===== config.mk =====
export PLATFORM = ihp-sg13g2
export DESIGN_NAME = latch_bank_arbiter
export DESIGN_NICKNAME = d
export VERILOG_FILES = /design/src/rtl/latch_bank_arbiter.sv
export SDC_FILE = /design/constraint.sdc
export NUM_CORES = 1
export LEC_CHECK = 0
export BUFFER_PORTS_ARGS = -buffer_cell sg13g2_buf_2
export CAP_MARGIN = 10
export CELL_PAD_IN_SITES_DETAIL_PLACEMENT = 0
export CELL_PAD_IN_SITES_GLOBAL_PLACEMENT = 1
export CORE_MARGIN = 22
export CORE_UTILIZATION = 34
export DETAILED_ROUTE_END_ITERATION = 8
export PLACE_DENSITY = 0.85
export SYNTH_ARGS = -nofsm -noshare
export SYNTH_HDL_FRONTEND = slang
export SYNTH_SLANG_ARGS = --single-unit
export TNS_END_PERCENT = 5

===== constraint.sdc =====
create_clock -name clk -period 1.3 [get_ports clk]
set_input_delay 0.065 -clock clk [delete_from_list [all_inputs] [get_ports clk]]
set_output_delay 0.065 -clock clk [all_outputs]
set_load 0.005 [all_outputs]

===== src/rtl/latch_bank_arbiter.sv =====
// latch_bank_arbiter
// Round-robin arbiter in front of a shared transparent latch bank. It captures
// one requester's word, sequences the latch enable with setup and hold cycles
// around the transparent window, then offers the latched word to a consumer
// through a valid/ready handshake.
module latch_bank_arbiter #(
    parameter int WIDTH       = 28,
    parameter int OPEN_CYCLES = 1
) (
    input  logic             clk,
    input  logic             rst,
    input  logic             req0_valid,
    input  logic [WIDTH-1:0] req0_data,
    output logic             req0_ready,
    input  logic             req1_valid,
    input  logic [WIDTH-1:0] req1_data,
    output logic             req1_ready,
    output logic             latch_en,
    output logic [WIDTH-1:0] latch_din,
    input  logic [WIDTH-1:0] latch_q,
    output logic             out_valid,
    output logic [WIDTH-1:0] out_data,
    output logic             out_src,
    input  logic             out_ready,
    output logic             busy
);

    typedef enum logic [2:0] {
        IDLE  = 3'd0,
        SETUP = 3'd1,
        OPEN  = 3'd2,
        HOLD  = 3'd3,
        FULL  = 3'd4
    } state_t;

    // Counter preload: OPEN is entered with OPEN_CYCLES-1 and left at zero.
    localparam logic [3:0] OPEN_LOAD = 4'(OPEN_CYCLES - 1);

    state_t     state;
    logic       last_grant;
    logic [3:0] counter;
    logic       grant_any;
    logic       grant;
    logic       accept;

    // Round-robin grant: a lone requester wins, a tie goes to the one not served last.
    always_comb begin
        // NOTE: every always_comb output gets a default first so no latch is inferred.
        grant_any = req0_valid | req1_valid;
        grant     = 1'b0;
        if (req0_valid && req1_valid) begin
            grant = ~last_grant;
        end else if (req1_valid) begin
            grant = 1'b1;
        end
    end

    // A word is taken only in IDLE, and never in a cycle where reset is asserted.
    assign accept     = (state == IDLE) && grant_any && !rst;
    assign req0_ready = accept && !grant;
    assign req1_ready = accept && grant;
    assign busy       = (state != IDLE);
    assign out_data   = latch_q;

    // Capture sequencer: IDLE -> SETUP -> OPEN (OPEN_CYCLES) -> HOLD -> FULL -> IDLE.
    always_ff @(posedge clk) begin
        // NOTE: all sequential state uses non-blocking assignments so every
        // register samples pre-edge values regardless of statement order.
        if (rst) begin
            state      <= IDLE;
            latch_en   <= 1'b0;
            latch_din  <= '0;
            out_valid  <= 1'b0;
            out_src    <= 1'b0;
            last_grant <= 1'b1;
            counter    <= 4'd0;
        end else begin
            case (state)
                IDLE: begin
                    if (grant_any) begin
                        latch_din  <= grant ? req1_data : req0_data;
                        out_src    <= grant;
                        last_grant <= grant;
                        state      <= SETUP;
                    end
                end
                SETUP: begin
                    // latch_din has been stable for a full cycle; open the bank.
                    state    <= OPEN;
                    counter  <= OPEN_LOAD;
                    latch_en <= 1'b1;
                end
                OPEN: begin
                    if (counter == 4'd0) begin
                        state    <= HOLD;
                        latch_en <= 1'b0;
                    end else begin
                        counter <= counter - 4'd1;
                    end
                end
                HOLD: begin
                    // Bank closed; latch_din is held one more cycle for hold time.
                    state     <= FULL;
                    out_valid <= 1'b1;
                end
                FULL: begin
                    if (out_ready) begin
                        state     <= IDLE;
                        out_valid <= 1'b0;
                    end
                end
                default: begin
                    state    <= IDLE;
                    latch_en <= 1'b0;
                end
            endcase
        end
    end

endmodule


==> Implementation_results.wiki <==
{| class="wikitable"
! Metric !! Value
|-
| Die X-Extent || 147 microns
|-
| Insertion delay of the later-clocked pin in the worst-skew pair || 220 ps
|-
| Classification of the worst setup path || register to primary output
|-
| Total gr overflow || 0
|-
| Max Fclk || 0.838 GHz
|-
| TritonCTS clock tree || done
|-
| Main combinational cell family by area after synthesis || compound AO/OA/AOI/OAI gates
|-
| Syn Std Cell Area || 3630 sq um
|-
| Count of final max-slew check failures || 0
|-
| Placement Rows || 27
|-
| Worst slew margin || 91.7%
|-
| Vias in the first global route || 1847
|-
| Number of cell instances on the worst register-to-register path || 5
|-
| Setup repair after global routing missed its margin || no
|-
| Routed len/inst || 24.9 microns
|-
| Starting density of the core || 34.4%
|-
| Buffering stage count on the worst path with inverters included || 2
|-
| Flop pwr share || 66.9%
|-
| Required time of the critical path || 1240 ps
|-
| Sinks on the clock net || 39
|-
| Total track usage || 5.33%
|-
| Internal power contribution || 0.00220 W
|-
| Floorplan die height || 147 microns
|-
| Share of final-layout standard cells stronger than drive strength 1 || 31.3%
|-
| RR Endpoint || latch_din[14]
|-
| Critical Path Slowest Stage Cell || dfrbpq_1
|-
| Delay of the slowest critical-path stage || 240 ps
|-
| Total iterations of the first detailed-routing run || 4
|-
| Total length of routed Metal3 wires || 3.92 mm
|-
| Post-synthesis simple-gate area fraction || 9.96%
|-
| Antenna Nets Post-Route || 0
|-
| Routed Metal2 length || 4.62 mm
|-
| Post-CTS clock slew at the launch and capture registers of the worst setup and hold paths || 50 ps
|-
| DRC violation count after routing || 0
|-
| Initial antenna violation count || 0
|-
| GPL Wtd Cong || 0.550
|-
| Final hold violation count || 0
|-
| Max-fanout violation count || 0
|-
| Bufs on Longest Clock Path || 2
|-
| Compound-Gate Fraction of Synth Area || 20.9%
|-
| Family with the most delay on the worst path || simple AND/OR/NAND/NOR gates
|-
| Combinational cell fraction of total power || 13.6%
|-
| Number of inserted diodes || 0
|-
| NetSw || 0.000495 W
|-
| Count of fill cells added during filler insertion || 682
|-
| Count of unique library cells instantiated by Yosys || 26
|-
| Post-Synthesis Cells || 227
|-
| Most common cell type on the critical path || buf_2
|-
| Share of total power consumed by net switching || 18.4%
|-
| Count of pins on the block boundary || 151
|-
| Multiplexer fraction of the synthesized cell area || 0%
|-
| Mean instance size in the synthesized netlist || 16.0 sq um
|-
| WHS Path Cells || 2
|-
| Number of nets in the final layout || 435
|-
| Sequence of cells on the critical path || nor4_2 > and3_1 > buf_2 > buf_2
|-
| Data arrival, critical path || 1130 ps
|-
| Fin crit share || 91.8%
|-
| Initial DRC count || 48
|-
| Number of well taps || 0
|-
| Via count || 1755
|-
| Sequential cell area fraction in the yosys report || 52.7%
|-
| Time the final worst path needs with I/O delays and setup || 1190 ps
|-
| Setup total negative slack || 0 ps
|-
| CP Launch Type || register
|-
| Origin of the critical flop-to-flop path || state[1]
|-
| Detailed placement HPWL || 7.09 mm
|-
| Maximum VDD drop || 4530 uV
|-
| First-pass GRT wire length || 12.5 mm
|-
| Area share of xor/xnor cells in the synthesized design || 0%
|-
| Crit path capture type || primary output
|-
| Deepest level of the CTS H-tree || 3
|-
| Number of buffers added on ports || 94
|-
| Detailed-routed wire length on Metal4 || 53 microns
|-
| Number of buffers created by CTS || 9
|-
| CP Max Fanout || 8
|-
| Core box area || 10500 sq um
|-
| Start point of the worst hold path || rst
|-
| Clock network fraction of design power || 19.5%
|-
| Number of endpoints failing setup at the final stage || 0
|-
| Result of the run || complete, no violations
|-
| Number of max-cap violations || 0
|-
| Number of gates on the worst path with buffers counted || 4
|-
| Lkg Pwr || 385 nW
|-
| Power density over the cells || 584 nW/um^2
|-
| Vias per inst || 5.09
|-
| Class of the tightest hold or removal check || primary input to register
|-
| Final wirelength || 8.60 mm
|-
| Synthesis-to-layout area growth || 27.1%
|-
| Worst-case hold path end point || counter[0]
|-
| Root buffer cell || buf_4
|-
| Post-synthesis register bit count || 39
|-
| Core occupancy in the finished layout || 43.8%
|-
| Maximum number of pins on one net before global-route repair || 9
|-
| Fin Clk Skew || 6.32 ps
|-
| R2R setup slack || 150 ps
|-
| Yosys warns || 1
|-
| Transition time at the pin with the least slew margin || 209 ps
|-
| Die Area || 21700 sq um
|}
## cell usage in the layout, fill, tap and decap left out
master / instances
a21o_1: 4
buf_1: 16
a21oi_1: 8
inv_1: 33
nand3b_1: 2
nor3_2: 1
a22oi_1: 30
and3_1: 1
or4_1: 1
nand3_1: 2
nor3_1: 3
nor4_2: 1
or2_1: 2
nand2_1: 3
buf_4: 9
nand4_1: 1
nand2b_1: 5
nor2_1: 6
buf_2: 96
and3_2: 1
o21ai_1: 34
nor2b_1: 7
and2_1: 1
dfrbpq_1: 39
tiehi: 39
## routing by layer
layer   global-route usage (%)  vias up  share of wire [%]
Metal1                       -      969                  -
Metal2                    12.7      768                 54
Metal3                    9.00       18                 46
Metal4                  0.0429        0               0.62
Metal5                       0        -                  0
## registers in the layout, summed over array words and instances (netlist names)
| name | count |
|---|---|
| last_grant | 1 |
| out_src | 1 |
| out_valid | 1 |
| counter | 4 |
| latch_en | 1 |
| latch_din | 28 |
| state | 3 |
## power groups by stage
| stage | sequential, W | combinational (W) | clock (W) |
|---|---|---|---|
| 6_report | 0.00180 | 0.000365 | 0.000525 |
| 5_1_grt | 0.00181 | 0.000409 | 0.000587 |
| 3_3_place_gp | 0.00182 | 0.000364 | 0 |
| 2_1_floorplan | 0.00182 | 0.000213 | 0 |
| 4_1_cts | 0.00180 | 0.000369 | 0.000543 |
| 3_5_place_dp | 0.00182 | 0.000367 | 0 |
## synth_stat cells
master     n  area, sq um
nand3b_1   2         25.4
a21oi_1    8         72.6
nor2b_1    7         63.5
and2_1     1         9.07
and3_1     1         12.7
nand2b_1   5         45.4
buf_8      5          118
a21o_1     4         50.8
nor3_1     3         27.2
nor3_2     1         16.3
nor4_2     1         21.8
inv_1     32          174
tiehi      1         7.26
nand2_1    3         21.8
or2_1      2         18.1
dfrbpq_1  39         1910
nand4_1    1         10.9
a22oi_1   30          325
nand3_1    2         18.1
buf_4      3         43.5
buf_2      4         36.3
o21ai_1   34          308
buf_1     30          218
and3_2     1         12.7
or4_1      1         14.5
nor2_1     6         43.5
## through the flow
| stage | hold WS (ps) | area, sq um | power (W) | setup WS, ps | instances |
|---|---|---|---|---|---|
| after floorplan | 183 | 3900 | 0.00203 | 410 | 265 |
| after global placement | 130 | 4470 | 0.00218 | 203 | 335 |
| after detailed placement | 130 | 4470 | 0.00219 | 174 | 335 |
| after CTS | 19.7 | 4610 | 0.00271 | 24.6 | 345 |
| after global routing | 13.3 | 4610 | 0.00280 | 13.3 | 345 |
| final | 22.5 | 4610 | 0.00269 | 106 | 345 |
## how the worst max path moves through the flow
stage | to | startpoint | slack, ps
after floorplan | latch_din[0] | state[1] | 410
after global routing | req1_ready | state[1] | 10
final | req1_ready | state[1] | 110
after CTS | req1_ready | state[1] | 20
after detailed placement | latch_din[19] | state[1] | 170
after global placement | latch_din[19] | state[1] | 200
## layout make-up
| class | instances | area [sq um] | share of cell area, % |
|---|---|---|---|
| inverter | 32 | 174 | 3.78 |
| tie | 39 | 283 | 6.14 |
| multi-input combinational | 113 | 1120 | 24.3 |
| timing repair buffer | 112 | 987 | 21.4 |
| clock buffer | 9 | 131 | 2.83 |
| sequential | 39 | 1910 | 41.4 |
| clock inverter | 1 | 5.44 | 0.118 |
## kinds of logic after synthesis
| kind of cell | count (synthesis) |
|---|---|
| simple gates | 37 |
| flops | 39 |
| compound gates | 76 |
| other cells | 1 |
| buf+inv | 74 |
## timing repair
item                                    4_1_cts  5_1_grt
endpoints found under the setup margin        0        2
hold buffers                                  0        0
resized for setup                             0        2
setup buffers                                 0        0
(Power assumes the default switching activity.)
